`src/rtl/cpu_defs.sv`:
```
// Shared CPU definitions: writeback FSM state encoding, access size codes and
// byte-lane helpers used by the memory/writeback stage.
package cpu_defs;

    typedef enum logic [1:0] {
        IDLE = 2'd0,
        MEM  = 2'd1,
        WB   = 2'd2
    } wbState_t;

    localparam logic [1:0] SIZE_BYTE = 2'b00;
    localparam logic [1:0] SIZE_HALF = 2'b01;
    localparam logic [1:0] SIZE_WORD = 2'b10;

    localparam int TIMEOUT_DEFAULT = 15;

    // Size code 11 falls through to the word case everywhere.
    function automatic logic isMisaligned(input logic [1:0] size, input logic [1:0] off);
        case (size)
            SIZE_BYTE: return 1'b0;
            SIZE_HALF: return off[0];
            default:   return off != 2'b00;
        endcase
    endfunction

    function automatic logic [3:0] laneEnable(input logic [1:0] size, input logic [1:0] off);
        case (size)
            SIZE_BYTE: return 4'b0001 << off;
            SIZE_HALF: return off[1] ? 4'b1100 : 4'b0011;
            default:   return 4'b1111;
        endcase
    endfunction

    function automatic logic [31:0] laneData(input logic [1:0] size, input logic [31:0] sdat);
        case (size)
            SIZE_BYTE: return {4{sdat[7:0]}};
            SIZE_HALF: return {2{sdat[15:0]}};
            default:   return sdat;
        endcase
    endfunction

endpackage

```
`src/rtl/wb_stage_load_align.sv`:
```
// Load data alignment: picks the addressed byte/half lane out of the read word
// and sign- or zero-extends it to 32 bits.
module load_align
    import cpu_defs::*;
(
    input  logic [1:0]  addr,
    input  logic [1:0]  size,
    input  logic        isSigned,
    input  logic [31:0] rdata,
    output logic [31:0] data
);

    logic [7:0]  byteLane;
    logic [15:0] halfLane;

    always_comb begin
        case (addr)
            2'd0:    byteLane = rdata[7:0];
            2'd1:    byteLane = rdata[15:8];
            2'd2:    byteLane = rdata[23:16];
            default: byteLane = rdata[31:24];
        endcase
        halfLane = addr[1] ? rdata[31:16] : rdata[15:0];

        case (size)
            SIZE_BYTE: data = {{24{isSigned & byteLane[7]}}, byteLane};
            SIZE_HALF: data = {{16{isSigned & halfLane[15]}}, halfLane};
            default:   data = rdata;
        endcase
    end

endmodule

```
`src/rtl/wb_stage.sv`:
```
// Memory access and register writeback stage: issues one bus access per load/store,
// waits for the ack (bounded by TIMEOUT) and drives the register file write port.
module wb_stage
    import cpu_defs::*;
#(
    parameter int TIMEOUT = TIMEOUT_DEFAULT
) (
    input  logic        clk,
    input  logic        Rst,
    input  logic        ex_valid,
    input  logic        ex_RegWrite,
    input  logic [4:0]  ex_regW,
    input  logic [31:0] ex_alu,
    input  logic        ex_memRead,
    input  logic        ex_memWrite,
    input  logic [1:0]  ex_size,
    input  logic        ex_signed,
    input  logic [31:0] ex_sdat,
    input  logic        flush,
    output logic        mem_req,
    output logic        mem_we,
    output logic [31:0] mem_addr,
    output logic [3:0]  mem_be,
    output logic [31:0] mem_wdata,
    input  logic        mem_ack,
    input  logic [31:0] mem_rdata,
    output logic        stall,
    output logic [4:0]  regW,
    output logic [31:0] Wdat,
    output logic        RegWrite,
    output logic        align_err,
    output logic        bus_err
);

    localparam int CW = (TIMEOUT > 1) ? $clog2(TIMEOUT + 1) : 1;

    wbState_t state, stateNext;
    logic [CW-1:0] cnt, cntNext;
    logic        memReqNext, memWeNext, regWriteNext, alignErrNext, busErrNext;
    logic [31:0] memAddrNext, memWdataNext, wdatNext;
    logic [3:0]  memBeNext;
    logic [4:0]  regWNext;

    // Attributes of the outstanding memory op, needed when the ack returns.
    logic [1:0] pOff, pOffNext, pSize, pSizeNext;
    logic       pSigned, pSignedNext, pLoad, pLoadNext;
    logic       pWrite, pWriteNext, pFlushed, pFlushedNext;

    logic        accept;
    logic [31:0] loadData;

    load_align u_load_align (
        .addr     (pOff),
        .size     (pSize),
        .isSigned (pSigned),
        .rdata    (mem_rdata),
        .data     (loadData)
    );

    assign stall  = (state == MEM);
    assign accept = ex_valid && !stall;

    always_comb begin
        stateNext    = state;
        cntNext      = cnt;
        memReqNext   = mem_req;
        memWeNext    = mem_we;
        memAddrNext  = mem_addr;
        memBeNext    = mem_be;
        memWdataNext = mem_wdata;
        regWNext     = regW;
        wdatNext     = Wdat;
        regWriteNext = 1'b0;
        alignErrNext = 1'b0;
        busErrNext   = 1'b0;
        pOffNext     = pOff;
        pSizeNext    = pSize;
        pSignedNext  = pSigned;
        pLoadNext    = pLoad;
        pWriteNext   = pWrite;
        pFlushedNext = pFlushed;

        case (state)
            IDLE, WB: begin
                stateNext = IDLE;
                if (accept) begin
                    regWNext = ex_regW;
                    if (!(ex_memRead || ex_memWrite)) begin
                        stateNext    = WB;
                        wdatNext     = ex_alu;
                        regWriteNext = ex_RegWrite && (ex_regW != 5'd0) && !flush;
                    end else if (isMisaligned(ex_size, ex_alu[1:0])) begin
                        alignErrNext = 1'b1;
                    end else begin
                        stateNext    = MEM;
                        cntNext      = CW'(TIMEOUT - 1);
                        memReqNext   = 1'b1;
                        memWeNext    = ex_memWrite;
                        memAddrNext  = {ex_alu[31:2], 2'b00};
                        memBeNext    = laneEnable(ex_size, ex_alu[1:0]);
                        memWdataNext = laneData(ex_size, ex_sdat);
                        pOffNext     = ex_alu[1:0];
                        pSizeNext    = ex_size;
                        pSignedNext  = ex_signed;
                        pLoadNext    = !ex_memWrite;
                        pWriteNext   = ex_RegWrite;
                        pFlushedNext = flush;
                    end
                end
            end
            MEM: begin
                if (flush) pFlushedNext = 1'b1;
                if (mem_ack) begin
                    stateNext    = WB;
                    memReqNext   = 1'b0;
                    memWeNext    = 1'b0;
                    if (pLoad) wdatNext = loadData;
                    regWriteNext = pLoad && pWrite && (regW != 5'd0) && !pFlushed && !flush;
                end else if (cnt == '0) begin
                    stateNext  = IDLE;
                    memReqNext = 1'b0;
                    memWeNext  = 1'b0;
                    busErrNext = 1'b1;
                end else begin
                    cntNext = cnt - 1'b1;
                end
            end
            default: stateNext = IDLE;
        endcase
    end

    always_ff @(posedge clk) begin
        if (Rst) begin
            state     <= IDLE;
            cnt       <= '0;
            mem_req   <= 1'b0;
            mem_we    <= 1'b0;
            mem_addr  <= '0;
            mem_be    <= '0;
            mem_wdata <= '0;
            regW      <= '0;
            Wdat      <= '0;
            RegWrite  <= 1'b0;
            align_err <= 1'b0;
            bus_err   <= 1'b0;
            pOff      <= '0;
            pSize     <= '0;
            pSigned   <= 1'b0;
            pLoad     <= 1'b0;
            pWrite    <= 1'b0;
            pFlushed  <= 1'b0;
        end else begin
            state     <= stateNext;
            cnt       <= cntNext;
            mem_req   <= memReqNext;
            mem_we    <= memWeNext;
            mem_addr  <= memAddrNext;
            mem_be    <= memBeNext;
            mem_wdata <= memWdataNext;
            regW      <= regWNext;
            Wdat      <= wdatNext;
            RegWrite  <= regWriteNext;
            align_err <= alignErrNext;
            bus_err   <= busErrNext;
            pOff      <= pOffNext;
            pSize     <= pSizeNext;
            pSigned   <= pSignedNext;
            pLoad     <= pLoadNext;
            pWrite    <= pWriteNext;
            pFlushed  <= pFlushedNext;
        end
    end

endmodule

```
`config.mk`:
```
export PLATFORM = ihp-sg13g2
export DESIGN_NAME = wb_stage
export DESIGN_NICKNAME = d
export VERILOG_FILES = /design/src/rtl/cpu_defs.sv /design/src/rtl/wb_stage_load_align.sv /design/src/rtl/wb_stage.sv
export SDC_FILE = /design/constraint.sdc
export NUM_CORES = 1
export LEC_CHECK = 0
export ABC_AREA = 1
export BUFFER_PORTS_ARGS = -buffer_cell sg13g2_buf_1
export CAP_MARGIN = 20
export CORE_MARGIN = 17
export CORE_UTILIZATION = 47
export CTS_CLUSTER_SIZE = 6
export DETAILED_ROUTE_END_ITERATION = 8
export GPL_ROUTABILITY_DRIVEN = 0
export PLACE_DENSITY = 0.8
export RECOVER_POWER = 25
export SLEW_MARGIN = 20
export SYNTH_ARGS = -nofsm -noshare
export SYNTH_HDL_FRONTEND = slang
export SYNTH_SLANG_ARGS = --single-unit
```
`constraint.sdc`:
```
create_clock -name clk -period 1.7 [get_ports clk]
set_input_delay 0.17 -clock clk [delete_from_list [all_inputs] [get_ports clk]]
set_output_delay 0.17 -clock clk [all_outputs]
set_load 0.01 [all_outputs]
```
`ihp-sg13g2_excerpts/config.mk`:
```
# Excerpt of ihp-sg13g2/config.mk
# The design's config.mk overrides what is set with ?=.
export DONT_USE_CELLS += \
sg13g2_lgcp_1 \
sg13g2_sighold \
sg13g2_slgcp_1 \
sg13g2_dfrbp_2
export MIN_ROUTING_LAYER    ?= Metal2
export MAX_ROUTING_LAYER    ?= Metal5
```
`ihp-sg13g2_excerpts/tech.lef`:
```
# Excerpt of ihp-sg13g2/lef/sg13g2_tech.lef
LAYER Metal2
  TYPE ROUTING ;
  DIRECTION VERTICAL ;
  PITCH 0.48 ;
  WIDTH 0.20 ;
END Metal2
LAYER Metal3
  TYPE ROUTING ;
  DIRECTION HORIZONTAL ;
  PITCH 0.42 ;
  WIDTH 0.20 ;
END Metal3
LAYER Metal4
  TYPE ROUTING ;
  DIRECTION VERTICAL ;
  PITCH 0.48 ;
  WIDTH 0.20 ;
END Metal4
LAYER Metal5
  TYPE ROUTING ;
  DIRECTION HORIZONTAL ;
  PITCH 0.42 ;
  WIDTH 0.20 ;
END Metal5
# Excerpt of ihp-sg13g2/lef/sg13g2_stdcell.lef
SITE CoreSite
  CLASS CORE ;
  SIZE 0.48 BY 3.78 ;
END CoreSite
```
`ihp-sg13g2_excerpts/setRC.tcl`:
```
# Excerpt of ihp-sg13g2/setRC.tcl
# Resistance in kohm and capacitance in pF, per um of wire. Final timing uses extracted values instead.
set_layer_rc -layer Metal2 -resistance 2.53519E-03 -capacitance 1.69121E-04
set_layer_rc -layer Metal3 -resistance 1.54329E-03 -capacitance 1.82832E-04
set_layer_rc -layer Metal4 -resistance 6.31424E-04 -capacitance 1.66454E-04
set_layer_rc -layer Metal5 -resistance 6.84051E-04 -capacitance 8.57431E-05
set_wire_rc -signal -resistance 2.07259E-03 -capacitance 1.73072E-04
set_wire_rc -clock -resistance 2.48603E-03 -capacitance 1.44812E-04
```
`ihp-sg13g2_excerpts/cells.lib`:
```
/* Excerpt of the cell library that the flow read, with its values unchanged. It holds, for a
   selection of cell families, the type with the most total area after synthesis (run 1). Some cells
   of the worst setup path after layout (run 1) are included. Delay tables are given for some arcs
   of that path. Of an arc's conditions, only those that set its delay on the path are kept. Other
   cells, attributes and tables are omitted. */
/* ihp-sg13g2/lib/sg13g2_stdcell_typ_1p20V_25C.lib */
library (sg13g2_stdcell_typ_1p20V_25C) {
  delay_model : table_lookup;
  capacitive_load_unit (1,pf);
  leakage_power_unit : "1pW";
  time_unit : "1ns";
  voltage_unit : "1V";
  nom_temperature : 25;
  nom_voltage : 1.2;
  operating_conditions (sg13g2_stdcell_typ_1p20V_25C) {
    process : 1;
    temperature : 25;
    voltage : 1.2;
  }
  lu_table_template (TIMING_DELAY_7x7ds1) {
    variable_1 : input_net_transition;
    variable_2 : total_output_net_capacitance;
  }
  cell (sg13g2_a21oi_1) {
    area : 9.072;
    cell_leakage_power : 114.477;
    pin (Y) {
      direction : "output";
      function : "!((A1*A2)+B1)";
      timing () {
        related_pin : "B1";
        timing_sense : negative_unate;
        timing_type : combinational;
        when : "(A1 * !A2)";
        cell_rise (TIMING_DELAY_7x7ds1) {
          index_1 ("0.0186, 0.0966, 0.174, 0.3294, 0.6408, 1.263, 2.5074");
          index_2 ("0.001, 0.0234, 0.039, 0.0648, 0.108, 0.18, 0.3");
          values ( \
            "0.0442518, 0.177882, 0.26846, 0.41776, 0.667508, 1.08338, 1.7764", \
            "0.0714742, 0.213119, 0.303945, 0.453705, 0.703854, 1.11994, 1.81422", \
            "0.0880628, 0.246723, 0.338496, 0.488213, 0.738568, 1.15557, 1.84807", \
            "0.110441, 0.306734, 0.407092, 0.56081, 0.811394, 1.22783, 1.92065", \
            "0.141166, 0.397947, 0.520893, 0.695059, 0.958079, 1.3774, 2.0701", \
            "0.181362, 0.523613, 0.681658, 0.900786, 1.2082, 1.66193, 2.36418", \
            "0.233712, 0.687653, 0.901985, 1.1898, 1.58521, 2.13159, 2.91669" \
          );
        }
      }
    }
    pin (A1) {
      direction : "input";
      capacitance : 0.00301392;
      rise_capacitance : 0.00298592;
      fall_capacitance : 0.00304192;
    }
    pin (A2) {
      direction : "input";
      capacitance : 0.00304949;
      rise_capacitance : 0.00309582;
      fall_capacitance : 0.00300316;
    }
    pin (B1) {
      direction : "input";
      capacitance : 0.00287829;
      rise_capacitance : 0.0029488;
      fall_capacitance : 0.00280779;
    }
  }
  cell (sg13g2_dfrbpq_1) {
    area : 48.9888;
    cell_leakage_power : 510.516;
    pin (Q) {
      direction : "output";
      function : "IQ";
    }
    pin (CLK) {
      direction : "input";
      capacitance : 0.00276968;
      rise_capacitance : 0.00296935;
      fall_capacitance : 0.00253673;
    }
    pin (D) {
      direction : "input";
      capacitance : 0.00141962;
      rise_capacitance : 0.00140953;
      fall_capacitance : 0.00142972;
    }
    pin (RESET_B) {
      direction : "input";
      capacitance : 0.00508666;
      rise_capacitance : 0.00509659;
      fall_capacitance : 0.00507838;
    }
    ff (IQ,IQN) {
      clear : "RESET_B'";
      clocked_on : "CLK";
      next_state : "D";
    }
  }
  cell (sg13g2_inv_2) {
    area : 7.2576;
    pin (Y) {
      direction : "output";
      function : "!(A)";
      timing () {
        related_pin : "A";
        timing_sense : negative_unate;
        timing_type : combinational;
        cell_rise (TIMING_DELAY_7x7ds1) {
          index_1 ("0.0186, 0.0966, 0.174, 0.3294, 0.6408, 1.263, 2.5074");
          index_2 ("0.001, 0.0468, 0.078, 0.1296, 0.216, 0.36, 0.6");
          values ( \
            "0.0178818, 0.0843021, 0.127549, 0.198992, 0.318416, 0.517816, 0.849262", \
            "0.0336635, 0.126716, 0.171697, 0.243441, 0.362913, 0.562381, 0.893961", \
            "0.0413265, 0.160105, 0.210484, 0.285225, 0.40538, 0.604393, 0.936297", \
            "0.0504743, 0.212087, 0.275556, 0.362528, 0.490817, 0.692684, 1.02415", \
            "0.0607632, 0.287058, 0.372857, 0.486796, 0.641531, 0.862875, 1.20346", \
            "0.0707555, 0.383972, 0.507, 0.661913, 0.86813, 1.14253, 1.5285", \
            "0.0768273, 0.504002, 0.678295, 0.903117, 1.18919, 1.56176, 2.05379" \
          );
        }
      }
    }
    pin (A) {
      direction : "input";
      capacitance : 0.00567488;
      rise_capacitance : 0.0057764;
      fall_capacitance : 0.00557335;
    }
  }
  cell (sg13g2_nand2_1) {
    area : 7.2576;
    cell_leakage_power : 81.2456;
    pin (Y) {
      direction : "output";
      function : "!(A*B)";
      timing () {
        related_pin : "A";
        timing_sense : negative_unate;
        timing_type : combinational;
        cell_fall (TIMING_DELAY_7x7ds1) {
          index_1 ("0.0186, 0.0966, 0.174, 0.3294, 0.6408, 1.263, 2.5074");
          index_2 ("0.001, 0.0234, 0.039, 0.0648, 0.108, 0.18, 0.3");
          values ( \
            "0.0301493, 0.124142, 0.187883, 0.29313, 0.469409, 0.762919, 1.25192", \
            "0.0529312, 0.165599, 0.230177, 0.335584, 0.511926, 0.805905, 1.2946", \
            "0.0657727, 0.201198, 0.27019, 0.377409, 0.55381, 0.84744, 1.33675", \
            "0.083334, 0.257155, 0.338092, 0.455491, 0.636576, 0.930417, 1.41947", \
            "0.108238, 0.339725, 0.442995, 0.58445, 0.789091, 1.09727, 1.58804", \
            "0.142924, 0.458353, 0.594399, 0.778627, 1.03151, 1.38982, 1.91688", \
            "0.191579, 0.617376, 0.80621, 1.05328, 1.38733, 1.84044, 2.47157" \
          );
        }
      }
    }
    pin (A) {
      direction : "input";
      capacitance : 0.00288593;
      rise_capacitance : 0.00292764;
      fall_capacitance : 0.00284422;
    }
    pin (B) {
      direction : "input";
      capacitance : 0.00297812;
      rise_capacitance : 0.00309603;
      fall_capacitance : 0.0028602;
    }
  }
  cell (sg13g2_o21ai_1) {
    area : 9.072;
    cell_leakage_power : 126.64;
    pin (Y) {
      direction : "output";
      function : "!((A1+A2)*B1)";
    }
    pin (A1) {
      direction : "input";
      capacitance : 0.00337155;
      rise_capacitance : 0.00346418;
      fall_capacitance : 0.00327892;
    }
    pin (A2) {
      direction : "input";
      capacitance : 0.0033406;
      rise_capacitance : 0.00352754;
      fall_capacitance : 0.00315366;
    }
    pin (B1) {
      direction : "input";
      capacitance : 0.00320963;
      rise_capacitance : 0.00329962;
      fall_capacitance : 0.00311964;
    }
  }
}
```
; ---- Use of the excerpt's cells after synthesis (run 1)
[synth_cell_usage]
columns = cell, n, area_um2
row1 = dfrbpq_1, 122, 5976.6
row2 = a21oi_1, 136, 1233.8
row3 = o21ai_1, 128, 1161.2
row4 = nand2_1, 86, 624.2
row5 = inv_2, 5, 36.3
row6 = other types (23), 323, 2887.9
row7 = all cells, 800, 11920.0

; ---- Cell delays on the worst setup path of the routed design (run 1)
; With extracted wires. A load is pins plus wire; the timer also models wire resistance, so a delay can differ from the table's value at that load.
[layout_path_start]
path_type = register -> register
launch_clk_at_ns = 0.3619
[layout_arcs]
columns = cell, arc, edges, input_wire_delay_ns, input_slew_ns, fanout, load_cap_pF, cell_delay_ns
row1 = dfrbpq_1, CLK->Q, rise->fall, 0.0000, 0.0230, 3, 0.0161, 0.1934
row2 = inv_2, A->Y, fall->rise, 0.0001, 0.0574, 3, 0.0145, 0.0491
row3 = nand2_1, A->Y, rise->fall, 0.0001, 0.0420, 5, 0.0245, 0.1409
row4 = a21oi_1, B1->Y, fall->rise, 0.0002, 0.1465, 2, 0.0134, 0.1668
row5 = nand2_1, B->Y, rise->fall, 0.0003, 0.1476, 3, 0.0136, 0.1348
row6 = buf_1, A->X, fall->fall, 0.0001, 0.1038, 5, 0.0189, 0.1326
row7 = buf_1, A->X, fall->fall, 0.0000, 0.0677, 8, 0.0306, 0.1452
row8 = buf_1, A->X, fall->fall, 0.0006, 0.1008, 8, 0.0338, 0.1663
row9 = o21ai_1, A2->Y, fall->rise, 0.0004, 0.1104, 1, 0.0049, 0.1206
row10 = a21oi_1, B1->Y, rise->fall, 0.0000, 0.0947, 1, 0.0023, 0.0478
[layout_path_end]
t_arrival_ns = 1.6612
required_ns = 1.9424
path_slack_ns = 0.2812

==> flow_summary.rst, run 1 <==
.. list-table::
   :header-rows: 1

   * - Metric
     - Value
   * - Maximum cell stage delay along the critical path
     - 0.19 ns
   * - Violated checks
     - fanout limit
   * - Flop-to-flop setup slack
     - 0.28 ns
   * - Max-slew violation count
     - 0
   * - Clock tree from TritonCTS
     - built
   * - Tightest slew margin relative to the limit
     - 84.95%
   * - Remaining design rule violation count
     - 0
   * - Total instance count after detailed placement
     - 1171
   * - All-layer global routing usage
     - 10.48%
   * - Synthesized instance count
     - 800
   * - Final Non-Filler Cells
     - 1236
   * - Most Used Layer, Global Route
     - Metal2
   * - Run status
     - finished with violations
   * - Combined area of all synthesized cells
     - 0.01192 mm^2
   * - Crit path buffers/inverters
     - 4
   * - Bufs on Longest Clock Path
     - 3
   * - Maximum fanout count along the critical path
     - 8
   * - Metal2 Track Usage GR
     - 24.97%
   * - Overall die width
     - 193.3 um
   * - Number of warnings printed during yosys synthesis
     - 1
   * - Endpoint of the worst register-to-register path
     - mem_wdata[22]$_SDFFE_PP0P_
   * - Antenna violations before repair
     - 0
   * - Root Buffer Master
     - sg13g2_buf_8
   * - Worst Setup End Kind
     - flop
   * - Post-synthesis mux area share
     - 0.9133%
   * - P&R area growth vs syn
     - 35.75%
   * - Post-DP HPWL
     - 24300 um
   * - Total global routing overflow
     - 0
   * - Buffer count from post-CTS setup fixing
     - 0
   * - Core region area
     - 0.02462 mm^2
   * - Cell type group with the largest total delay on the critical path
     - buffers and inverters
   * - Final core area utilization
     - 65.72%
   * - Mean instance size in the synthesized netlist
     - 14.90 um^2
   * - Vias per cell
     - 5.279
   * - Die footprint
     - 0.03735 mm^2
   * - Max-fanout violation count
     - 1
   * - Yosys reg bits
     - 122
   * - Sequential-to-total area share from yosys stat
     - 50.14%
   * - Number of antenna cells inserted
     - 0
   * - Effective utilization at floorplan
     - 48.41%
   * - Number of buffers added by the clock tree synthesis step
     - 49
   * - Yosys cell types
     - 28
   * - Hold-critical path endpoint
     - mem_addr[18]$_SDFFE_PP0P_
   * - CTS hold repair buffers
     - 10
   * - CTS sink cnt
     - 122
   * - Die height
     - 193.3 um
   * - Drt first pass iters
     - 5
   * - Clock skew after layout
     - 0.007846 ns
   * - Number of vias after detailed routing
     - 6525
   * - RSZ-0062 raised after global routing
     - false
   * - Clock input transition at the sequential cells of the worst setup and hold paths
     - 0.02 ns
   * - Compound-Gate Fraction of Synth Area
     - 24.20%
   * - Critical path origin
     - state[0]$_SDFFE_PP0P_
   * - Arrival time reported for the critical path endpoint
     - 1.66 ns
   * - Final critical path time including I/O delays and setup
     - 1.419 ns
   * - Main combinational cell family by area after synthesis
     - compound AO/OA/AOI/OAI gates
   * - Row Count
     - 41
   * - WL/cell
     - 24.10 um
   * - Vias in the first global route
     - 6753
   * - Origin of the worst min-delay path
     - ex_alu[18]
   * - Reg2reg start
     - state[0]$_SDFFE_PP0P_
   * - Clock insertion delay at the later pin of the skew report
     - 0.37 ns
   * - Routed length on Metal4
     - 1056 um
   * - Metal3 routed wirelength
     - 14040 um
   * - Leakage power of the design
     - 615.8 nW
   * - Largest vdd supply drop
     - 10.48 mV
   * - Worst r2r path cells
     - 9
   * - Final count of hold timing violations
     - 0
   * - Highest Clock Rate
     - 0.7048 GHz
   * - Setup TNS Final
     - 0 ns
   * - Class of the tightest hold or removal check
     - input pin to flop
   * - Maxcap violations
     - 0
   * - IO Port Bufs
     - 220
   * - Critical setup path kind
     - flop to flop
   * - Length of routed wiring on Metal2
     - 14690 um
   * - Fraction of Metal4 tracks used by global routing
     - 0%
   * - Wire length of the first global-routing pass
     - 44620 um
   * - Fraction of synthesized cell area in xor and xnor cells
     - 0%
   * - Initial DRC count
     - 411
   * - Metal3 usage
     - 17.68%
   * - Number of instances resized during post-cts repair
     - 0
   * - Total of endpoints with negative setup slack in the final report
     - 0
   * - Hold Crit Depth
     - 3
   * - Final-stage net count
     - 1344
   * - Maximum number of pins on one net before global-route repair
     - 17
   * - Worst hold slack after final layout
     - 0.01527 ns
   * - Worst path required time
     - 1.94 ns
   * - Number of H-tree levels
     - 5
   * - Actual transition at the worst max-transition pin
     - 0.3773 ns
   * - Number of antenna-violating nets in the routed design
     - 0
   * - Most common cell type on the critical path
     - sg13g2_buf_1
   * - Power density cells
     - 547.5 mW/mm^2
   * - Number of well-tap cells placed
     - 0
   * - Post-synthesis share of cell area spent on and, or, nand and nor gates
     - 15.54%
   * - Top-level I/O count
     - 223
   * - Cells along the critical path
     - inv_2, nand2_1, a21oi_1, nand2_1, buf_1, buf_1, buf_1, o21ai_1, a21oi_1
   * - Fraction of layout cells with a size suffix above 1
     - 9.466%
   * - Cell type of the slowest stage on the worst timing path
     - sg13g2_dfrbpq_1
   * - Final WL
     - 29790 um
   * - Share of the clock period used by the worst path after layout
     - 83.46%
   * - Kind of launch point of the worst setup path
     - flop
placed cells by master, fill, tap and decap left out:
| master | synthesis | layout |
|---|---|---|
| sg13g2_a21oi_1 | 136 | 136 |
| sg13g2_nand3b_1 | 1 | 1 |
| sg13g2_tielo | 1 | 2 |
| sg13g2_nand2b_1 | 14 | 14 |
| sg13g2_nand2_2 | 33 | 33 |
| sg13g2_nor2_2 | 3 | 3 |
| sg13g2_buf_2 | 20 | 4 |
| sg13g2_inv_2 | 5 | 5 |
| sg13g2_tiehi | 1 | 122 |
| sg13g2_nand4_1 | 1 | 1 |
| sg13g2_mux2_1 | 6 | 6 |
| sg13g2_a21oi_2 | 20 | 20 |
| sg13g2_dlygate4sd3_1 | 0 | 10 |
| sg13g2_buf_8 | 5 | 34 |
| sg13g2_nand2_1 | 86 | 86 |
| sg13g2_nor3_2 | 1 | 1 |
| sg13g2_nor4_1 | 2 | 2 |
| sg13g2_and2_1 | 8 | 8 |
| sg13g2_o21ai_1 | 128 | 128 |
| sg13g2_nor3_1 | 7 | 7 |
| sg13g2_buf_16 | 0 | 16 |
| sg13g2_inv_1 | 84 | 90 |
| sg13g2_a22oi_1 | 16 | 16 |
| sg13g2_buf_1 | 28 | 302 |
| sg13g2_nor2_1 | 38 | 38 |
| sg13g2_a21o_1 | 2 | 2 |
| sg13g2_nand3_1 | 23 | 23 |
| sg13g2_dfrbpq_1 | 122 | 122 |
| sg13g2_nor2b_1 | 3 | 3 |
| sg13g2_buf_4 | 6 | 1 |
where the power goes:
part	internal [mW]	switching, mW	total, mW
logic	0.278	0.488	0.766
registers	4.13	0.0678	4.20
clock network	2.79	1.10	3.90
total	7.20	1.66	8.86
synth_stat cells:
master | n | area (um^2)
sg13g2_a21oi_1 | 136 | 1234
sg13g2_o21ai_1 | 128 | 1161
sg13g2_dfrbpq_1 | 122 | 5977
sg13g2_nand2_1 | 86 | 624.2
sg13g2_inv_1 | 84 | 457.2
sg13g2_nor2_1 | 38 | 275.8
sg13g2_nand2_2 | 33 | 359.3
sg13g2_buf_1 | 28 | 203.2
sg13g2_nand3_1 | 23 | 208.7
sg13g2_a21oi_2 | 20 | 290.3
sg13g2_buf_2 | 20 | 181.4
sg13g2_a22oi_1 | 16 | 173.6
sg13g2_nand2b_1 | 14 | 127.0
sg13g2_and2_1 | 8 | 72.58
sg13g2_nor3_1 | 7 | 63.50
sg13g2_buf_4 | 6 | 87.09
sg13g2_mux2_1 | 6 | 108.9
sg13g2_buf_8 | 5 | 117.9
sg13g2_inv_2 | 5 | 36.29
sg13g2_nor2_2 | 3 | 32.66
sg13g2_nor2b_1 | 3 | 27.22
sg13g2_a21o_1 | 2 | 25.40
sg13g2_nor4_1 | 2 | 21.77
sg13g2_nand3b_1 | 1 | 12.70
sg13g2_nand4_1 | 1 | 10.89
sg13g2_nor3_2 | 1 | 16.33
sg13g2_tiehi | 1 | 7.258
sg13g2_tielo | 1 | 7.258
state kept, by name (all words and copies together), names as in the netlist, 4 cells and up:
name / flops
Wdat: 32
cnt: 4
mem_addr: 30
mem_be: 4
mem_wdata: 32
regW: 5
stage by stage:
step	total power, mW	area, um^2	worst slack, ns
5_1_grt	9.144	16180	0.05946
3_5_place_dp	4.971	14480	0.2100
3_3_place_gp	4.952	14480	0.3196
4_1_cts	8.891	16180	0.2575
6_report	8.859	16180	0.2812
2_1_floorplan	4.666	12810	0.6647
tightest hold or removal path: cells and delay by family:
family	cells	cell delay, ns
AO/OA/AOI/OAI	1	0.06
buffers and inverters	2	0.10
logic make-up after synthesis:
kind of cell	count (synthesis)
buffers and inverters	148
AND/OR/NAND/NOR	220
multiplexers	6
AO/OA/AOI/OAI	302
other	2
flip-flops	122
how the worst max path moves through the flow:
stage / cells after the start / to
finish: 9 / mem_wdata[22]$_SDFFE_PP0P_
global route: 9 / mem_wdata[3]$_SDFFE_PP0P_
CTS: 9 / mem_wdata[22]$_SDFFE_PP0P_
detailed placement: 10 / mem_wdata[22]$_SDFFE_PP0P_
global placement: 10 / mem_wdata[21]$_SDFFE_PP0P_
floorplan: 9 / Wdat[30]$_SDFFE_PP0P_
final cells by class:
type / count / area, um^2
clock buffer: 49 / 1504
clock inverter: 6 / 32.66
fill: 1297 / 8441
inverter: 89 / 493.5
multi-input combinational: 528 / 4846
sequential: 122 / 5977
tie: 124 / 899.9
timing repair buffer: 318 / 2429
per-layer routing:
metal	part of all wire, %	up-vias
Metal1	-	3510
Metal2	49	2849
Metal3	47	164
Metal4	3.5	2
Metal5	0.013	-
Note: power is estimated with default switching activity, not from simulation.
==> run 2: changes to the inputs <==
- ABC_AREA: 1 -> 0
- PLACE_DENSITY: 0.8 -> 0.83
- clock period: 1.7 -> 1.3 ns (I/O delays scaled with it)
==> flow_summary.rst, run 2 <==
.. list-table::
   :header-rows: 1

   * - Metric
     - Value
   * - Run status
     - finished with violations
   * - Violated checks
     - fanout limit
   * - Effective utilization at floorplan
     - 47.79% (-0.62 points)
   * - Cell type group with the largest total delay on the critical path
     - compound AO/OA/AOI/OAI gates
   * - Number of antenna cells inserted
     - 0 (unchanged)
   * - Clock insertion delay at the later pin of the skew report
     - 0.37 ns (about the same)
   * - Tightest slew margin relative to the limit
     - 86.60% (+1.6 points)
   * - Class of the tightest hold or removal check
     - input pin to flop
   * - Maximum fanout count along the critical path
     - 7 (-1)
   * - Total of endpoints with negative setup slack in the final report
     - 0 (unchanged)
   * - Setup TNS Final
     - 0 ns (unchanged)
   * - Final-stage net count
     - 1316 (-2.1%)
   * - Bufs on Longest Clock Path
     - 3 (unchanged)
   * - Leakage power of the design
     - 643.8 nW (+4.6%)
   * - Number of buffers added by the clock tree synthesis step
     - 49 (unchanged)
   * - Kind of launch point of the worst setup path
     - flop
   * - Main flop type after synthesis
     - sg13g2_dfrbpq_1
   * - Top post-synthesis cells by area
     - sg13g2_dfrbpq_1 49%, sg13g2_nand2_1 7.5%, sg13g2_mux2_1 5.5%
   * - Mean instance size in the synthesized netlist
     - 16.85 um^2 (+13%)
   * - Number of warnings printed during yosys synthesis
     - 1 (unchanged)
   * - Number of antenna-violating nets in the routed design
     - 0 (unchanged)
   * - Number of well-tap cells placed
     - 0 (unchanged)
   * - Combined area of all synthesized cells
     - 0.01216 mm^2 (+2.0%)
   * - Post-DP HPWL
     - 24870 um (+2.3%)
   * - Cells along the critical path
     - buf_2, buf_1, nor2b_1, a21o_1, a221oi_1, o21ai_1
   * - Max-slew violation count
     - 0 (unchanged)
   * - Antenna violations before repair
     - 0 (unchanged)
   * - Synthesized instance count
     - 722 (-9.8%)
   * - Overall die width
     - 194.9 um (+0.84%)
   * - Die footprint
     - 0.03798 mm^2 (+1.7%)
   * - Yosys reg bits
     - 122 (unchanged)
   * - Final core area utilization
     - 67.30% (+1.6 points)
   * - Vias per cell
     - 5.636 (+6.8%)
   * - Row Count
     - 42 (+2.4%)
   * - Highest Clock Rate
     - 0.8214 GHz (+17%)
   * - Die height
     - 194.9 um (+0.84%)
   * - Clock input transition at the sequential cells of the worst setup and hold paths
     - 0.02 ns (about the same)
   * - Final count of hold timing violations
     - 0 (unchanged)
   * - Clock tree from TritonCTS
     - built
   * - Top cells by count, synth
     - 126 x sg13g2_nand2_1, 122 x sg13g2_dfrbpq_1, 51 x sg13g2_a21oi_1, 51 x sg13g2_nor2_1, 38 x sg13g2_o21ai_1
   * - Most frequent standard cell in the layout excluding fill and tap cells
     - sg13g2_buf_1
   * - Final WL
     - 33520 um (+13%)
   * - Maximum cell stage delay along the critical path
     - 0.26 ns (+0.07 ns)
   * - WL/cell
     - 27.75 um (+15%)
   * - Drt first pass iters
     - 4 (-1)
   * - Library cell with the highest instance count after synthesis
     - sg13g2_nand2_1
   * - Worst Setup End Kind
     - flop
   * - Total global routing overflow
     - 0 (unchanged)
   * - Maximum number of pins on one net before global-route repair
     - 17 (unchanged)
   * - Regs by FF count
     - Wdat: 32 flops, mem_wdata: 32 flops, mem_addr: 30 flops
   * - Sequential-to-total area share from yosys stat
     - 49.14% (-1.0 points)
   * - All-layer global routing usage
     - 11.69% (+1.2 points)
   * - Worst path required time
     - 1.54 ns (-0.40 ns)
   * - Number of H-tree levels
     - 5 (unchanged)
   * - Commonest cells after routing, fill and taps aside
     - 285 x sg13g2_buf_1, 127 x sg13g2_nand2_1, 122 x sg13g2_dfrbpq_1, 122 x sg13g2_tiehi, 60 x sg13g2_dlygate4sd3_1
   * - Top-level I/O count
     - 223 (unchanged)
   * - Vias in the first global route
     - 6938 (+2.7%)
   * - Root Buffer Master
     - sg13g2_buf_8
   * - Cell accounting for the most synthesized area
     - sg13g2_dfrbpq_1
   * - Wire length of the first global-routing pass
     - 50770 um (+14%)
   * - Core region area
     - 0.02545 mm^2 (+3.4%)
   * - Initial DRC count
     - 528 (+28%)
   * - Crit path buffers/inverters
     - 2 (-2)
   * - Clock skew after layout
     - 0.006069 ns (-0.001777 ns)
   * - CTS sink cnt
     - 122 (unchanged)
   * - Number of vias after detailed routing
     - 6808 (+4.3%)
   * - Power density cells
     - 674.9 mW/mm^2 (+23%)
   * - Share of Yosys cell area claimed by the top area cell type
     - 49.14% (-1.0 points)
   * - Maxcap violations
     - 0 (unchanged)
   * - Arrival time reported for the critical path endpoint
     - 1.45 ns (-0.21 ns)
   * - Cell type of the slowest stage on the worst timing path
     - sg13g2_dfrbpq_1
   * - Final critical path time including I/O delays and setup
     - 1.217 ns (-0.2015 ns)
   * - Largest vdd supply drop
     - 27.66 mV (+160%)
   * - RSZ-0062 raised after global routing
     - false
   * - P&R area growth vs syn
     - 40.83%
   * - Share of the clock period used by the worst path after layout
     - 93.65% (+10 points)
   * - Critical setup path kind
     - flop to flop
   * - Fraction of layout cells with a size suffix above 1
     - 10.10% (+0.63 points)
   * - Remaining design rule violation count
     - 0 (unchanged)
   * - IO Port Bufs
     - 220 (unchanged)
   * - Actual transition at the worst max-transition pin
     - 0.3361 ns (-0.04120 ns)
   * - Yosys cell types
     - 35 (+25%)
   * - Max-fanout violation count
     - 1 (unchanged)
   * - Buffer count from post-CTS setup fixing
     - 0 (unchanged)
[run 2: cell types whose count changed after synthesis, moves of 17 or more]
cell             before  now
sg13g2_nor3_1         7   24
sg13g2_mux2_1         6   37
sg13g2_or2_1          0   18
sg13g2_o21ai_1      128   38
sg13g2_a21oi_1      136   51
sg13g2_a21o_1         2   31
sg13g2_nor2b_1        3   21
sg13g2_inv_1         84   20
sg13g2_nand2_1       86  126
sg13g2_a221oi_1       0   33
[run 2: worst paths after layout]
| check | start | to | slack (ns) | cells after the start |
|---|---|---|---|---|
| worst min-delay path | ex_alu[27] | mem_addr[27]$_SDFFE_PP0P_ | 0.01 | 3 |
| worst max-delay path | pOff[1]$_SDFFE_PP0P_ | Wdat[4]$_SDFFE_PP0P_ | 0.08 | 6 |
| worst min register to register | mem_be[0]$_SDFFE_PP0P_ | mem_be[0]$_SDFFE_PP0P_ | 0.29 | 2 |
| worst max register to register | pOff[1]$_SDFFE_PP0P_ | Wdat[4]$_SDFFE_PP0P_ | 0.08 | 6 |
[run 2: layout make-up]
type | instances | area [um^2]
fillers | 1215 | 8323
repair buffers | 374 | 3440
inverters | 22 | 123.4
tie cells | 124 | 899.9
flip-flops and latches | 122 | 5977
multi-input cells | 511 | 5153
clock inverters | 6 | 32.66
clock buffers | 49 | 1504
[run 2: logic make-up after synthesis]
kind of cell	after synthesis	synth area share, %
flip-flops	122	49.14
buffers and inverters	87	8.383
other	2	0.1193
multiplexers	37	5.519
AND/OR/NAND/NOR	291	19.75
AO/OA/AOI/OAI	183	17.09
[run 2: power breakdown]
part	switching (mW)	internal (mW)	total, mW
Sequential	0.0785	5.33	5.41
Clock	1.45	3.65	5.11
Combinational	0.571	0.470	1.04
[run 2: through the flow]
step | cell area (um^2) | total power [mW] | hold slack (ns) | std cells | setup slack [ns]
finish | 17130 | 11.56 | 0.01047 | 1208 | 0.08261
global route | 17130 | 11.91 | 0.007305 | 1208 | 0.01283
CTS | 17130 | 11.57 | 0.008304 | 1208 | 0.08003
detailed placement | 14610 | 6.342 | 0.2823 | 1093 | 0.01052
global placement | 14610 | 6.320 | 0.2777 | 1093 | 0.07306
floorplan | 13050 | 6.014 | 0.2292 | 844 | 0.3094
[run 2: per-layer routing]
| metal | share of wire [%] | routed length (um) | global-route usage [%] |
|---|---|---|---|
| Metal4 | 5.1 | 1693 | 0.7439 |
| Metal2 | 51 | 17230 | 29.94 |
| Metal5 | 0.20 | 67 | 0 |
| Metal3 | 43 | 14530 | 17.61 |
[run 2: repair_timing]
item | 4_1_cts | 5_1_grt
gates resized for setup | 0 | 2
hold buffers | 60 | 0
setup endpoints to repair | 0 | 5
endpoints found under the hold margin | 61 | 0
[run 2: worst min-delay path: stages]
cell            delay (ns)
sg13g2_buf_1          0.10
sg13g2_nand2_1        0.05
sg13g2_a21oi_1        0.06
==> run 3: changes to the inputs <==
--- a/config.mk
+++ b/config.mk
@@ -11,4 +11,5 @@
 export CORE_MARGIN = 17
 export CORE_UTILIZATION = 47
+export CTS_CLUSTER_DIAMETER = 100
 export CTS_CLUSTER_SIZE = 6
 export DETAILED_ROUTE_END_ITERATION = 8
==> constraint.sdc (replaced) <==
create_clock -name clk -period 1.3 [get_ports clk]
set_input_delay 0.195 -clock clk [delete_from_list [all_inputs] [get_ports clk]]
set_output_delay 0.195 -clock clk [all_outputs]
set_load 0.01 [all_outputs]
==> flow_summary.rst, run 3 (synthesis gave the netlist of run 2 again) <==
.. list-table::
   :header-rows: 1

   * - Metric
     - Value
   * - Run status
     - finished with violations
   * - Violated checks
     - fanout limit
   * - Number of H-tree levels
     - 5 (unchanged)
   * - Clock tree from TritonCTS
     - built
   * - Vias per cell
     - 5.623 (-0.22%)
   * - Final core area utilization
     - 65.95% (-1.4 points)
   * - Maximum number of pins on one net before global-route repair
     - 17 (unchanged)
   * - Critical path origin
     - state[0]$_SDFFE_PP0P_
   * - Origin of the worst min-delay path
     - ex_alu[27]
   * - Bufs on Longest Clock Path
     - 3 (unchanged)
   * - Final count of hold timing violations
     - 0 (unchanged)
   * - Kind of launch point of the worst setup path
     - flop
   * - Clock skew after layout
     - 0.01872 ns (+0.01265 ns)
   * - Fraction of layout cells with a size suffix above 1
     - 10.47% (+0.37 points)
   * - Effective utilization at floorplan
     - 47.79% (unchanged)
   * - Overall die width
     - 194.9 um (unchanged)
   * - Tightest slew margin relative to the limit
     - 86.31% (-0.29 points)
   * - Total global routing overflow
     - 0 (unchanged)
   * - Power density cells
     - 685.3 mW/mm^2 (+1.6%)
   * - Actual transition at the worst max-transition pin
     - 0.3433 ns (+0.007231 ns)
   * - Highest Clock Rate
     - 0.8265 GHz (+0.62%)
   * - Antenna violations before repair
     - 0 (unchanged)
   * - Largest vdd supply drop
     - 21.68 mV (-22%)
   * - Vias in the first global route
     - 6790 (-2.1%)
   * - Drt first pass iters
     - 5 (+1)
   * - Number of buffers added by the clock tree synthesis step
     - 49 (unchanged)
   * - Total instance count after detailed placement
     - 1101 (+0.73%)
   * - Commonest cells after routing, fill and taps aside
     - 292 x sg13g2_buf_1, 127 x sg13g2_nand2_1, 122 x sg13g2_dfrbpq_1, 122 x sg13g2_tiehi
   * - Worst path required time
     - 1.54 ns (about the same)
   * - Max-fanout violation count
     - 1 (unchanged)
   * - Critical setup path kind
     - flop to flop
   * - Number of vias after detailed routing
     - 6714 (-1.4%)
   * - IO Port Bufs
     - 220 (unchanged)
   * - Maximum cell stage delay along the critical path
     - 0.23 ns (-0.03 ns)
   * - Wire length of the first global-routing pass
     - 47520 um (-6.4%)
   * - Final-stage net count
     - 1302 (-1.1%)
   * - Initial DRC count
     - 406 (-23%)
   * - Class of the tightest hold or removal check
     - input pin to flop
   * - Leakage power of the design
     - 659.2 nW (+2.4%)
   * - Max-slew violation count
     - 0 (unchanged)
   * - Die height
     - 194.9 um (unchanged)
   * - Final Non-Filler Cells
     - 1194 (-1.2%)
   * - Most frequent standard cell in the layout excluding fill and tap cells
     - sg13g2_buf_1
   * - Total of endpoints with negative setup slack in the final report
     - 0 (unchanged)
   * - P&R area growth vs syn
     - 37.99%
   * - Row Count
     - 42 (unchanged)
   * - Maximum fanout count along the critical path
     - 8 (+1)
   * - Remaining design rule violation count
     - 0 (unchanged)
   * - Maxcap violations
     - 0 (unchanged)
   * - Clock input transition at the sequential cells of the worst setup and hold paths
     - 0.02 ns (about the same)
   * - All-layer global routing usage
     - 10.89% (-0.80 points)
   * - Clock insertion delay at the later pin of the skew report
     - 0.37 ns (about the same)
   * - Arrival time reported for the critical path endpoint
     - 1.45 ns (about the same)
   * - Top-level I/O count
     - 223 (unchanged)
   * - Share of the clock period used by the worst path after layout
     - 93.07% (-0.58 points)
   * - Number of antenna-violating nets in the routed design
     - 0 (unchanged)
   * - Regs by FF count
     - Wdat: 32 flops, mem_wdata: 32 flops, mem_addr: 30 flops
   * - Reg2reg start
     - state[0]$_SDFFE_PP0P_
   * - Final critical path time including I/O delays and setup
     - 1.210 ns (-0.007508 ns)
   * - Root Buffer Master
     - sg13g2_buf_8
   * - Die footprint
     - 0.03798 mm^2 (unchanged)
   * - Number of well-tap cells placed
     - 0 (unchanged)
   * - Post-DP HPWL
     - 24920 um (+0.21%)
   * - Worst Setup End Kind
     - flop
   * - WL/cell
     - 26.68 um (-3.9%)
   * - RSZ-0062 raised after global routing
     - false
   * - Core region area
     - 0.02545 mm^2 (unchanged)
   * - Number of antenna cells inserted
     - 0 (unchanged)
   * - CTS sink cnt
     - 122 (unchanged)
   * - Cell type of the slowest stage on the worst timing path
     - sg13g2_nand2_1
   * - Final WL
     - 31860 um (-5.0%)
   * - Cells along the critical path
     - nor2b_2, buf_1, nand2_1, buf_2, o21ai_1, a221oi_1
-- run 3: changes by cell type in the layout (fill, tap and decap cells not counted), sizes merged --
| cell | before | now |
|---|---|---|
| dlygate4sd3 | 60 | 36 |
| buf | 363 | 373 |
-- run 3: critical path: cells and delay by family, from the launching register on --
kind | cells | cell delay [ns]
AND/OR/NAND/NOR | 2 | 0.37
buffers and inverters | 2 | 0.32
flip-flops | 1 | 0.22
AO/OA/AOI/OAI | 2 | 0.17
-- run 3: through the flow --
step | hold WS, ns | setup slack [ns] | cell area [um^2] | total power, mW | setup TNS (ns)
after global routing | 0.003835 | 0.007031 | 16790 | 11.86 | 0
after CTS | 0.00002096 | 0.04416 | 16590 | 11.51 | 0
after detailed placement | 0.2857 | -0.02379 | 14640 | 6.344 | -0.09808
after floorplan | 0.2547 | 0.2568 | 13050 | 6.014 | 0
final | 0.03158 | 0.09012 | 16790 | 11.50 | 0
after global placement | 0.2775 | 0.04898 | 14630 | 6.320 | 0
-- run 3: area by class of cell --
class                           count  area, um^2
Clock buffer                       49        1504
Multi-Input combinational cell    511        5151
Inverter                           22       123.4
Timing Repair Buffer              360        3097
Sequential cell                   122        5977
Tie cell                          124       899.9
Fill cell                        1240        8667
Clock inverter                      6       32.66
-- run 3: power by group --
part           total [mW]  internal (mW)  switching (mW)
logic               0.993          0.434           0.559
clock network        5.10           3.66            1.45
registers            5.41           5.33          0.0747
-- run 3: path summary, 6_finish.rpt --
check,endpoint,slack (ns),cells past startpoint
worst max-delay path,Wdat[16]$_SDFFE_PP0P_,0.09,6
worst min-delay path,mem_addr[27]$_SDFFE_PP0P_,0.03,3
worst max register to register,Wdat[16]$_SDFFE_PP0P_,0.09,6
worst min register to register,Wdat[2]$_SDFFE_PP0P_,0.29,2
-- run 3: routing by layer --
layer | vias to the layer above | track usage [%] | wire, um
Metal2 | 3080 | 27.10 | 16090
Metal5 | - | 0 | 2
Metal4 | 2 | 0.2092 | 1315
Metal1 | 3401 | - | -
Metal3 | 231 | 17.39 | 14450
-- run 3: what timing repair did --
item | 4_1_cts | 5_1_grt
setup buffers | 0 | 2
setup endpoints to repair | 0 | 17
endpoints found under the hold margin | 25 | 11
hold buffers | 25 | 11
gates resized for setup | 0 | 3
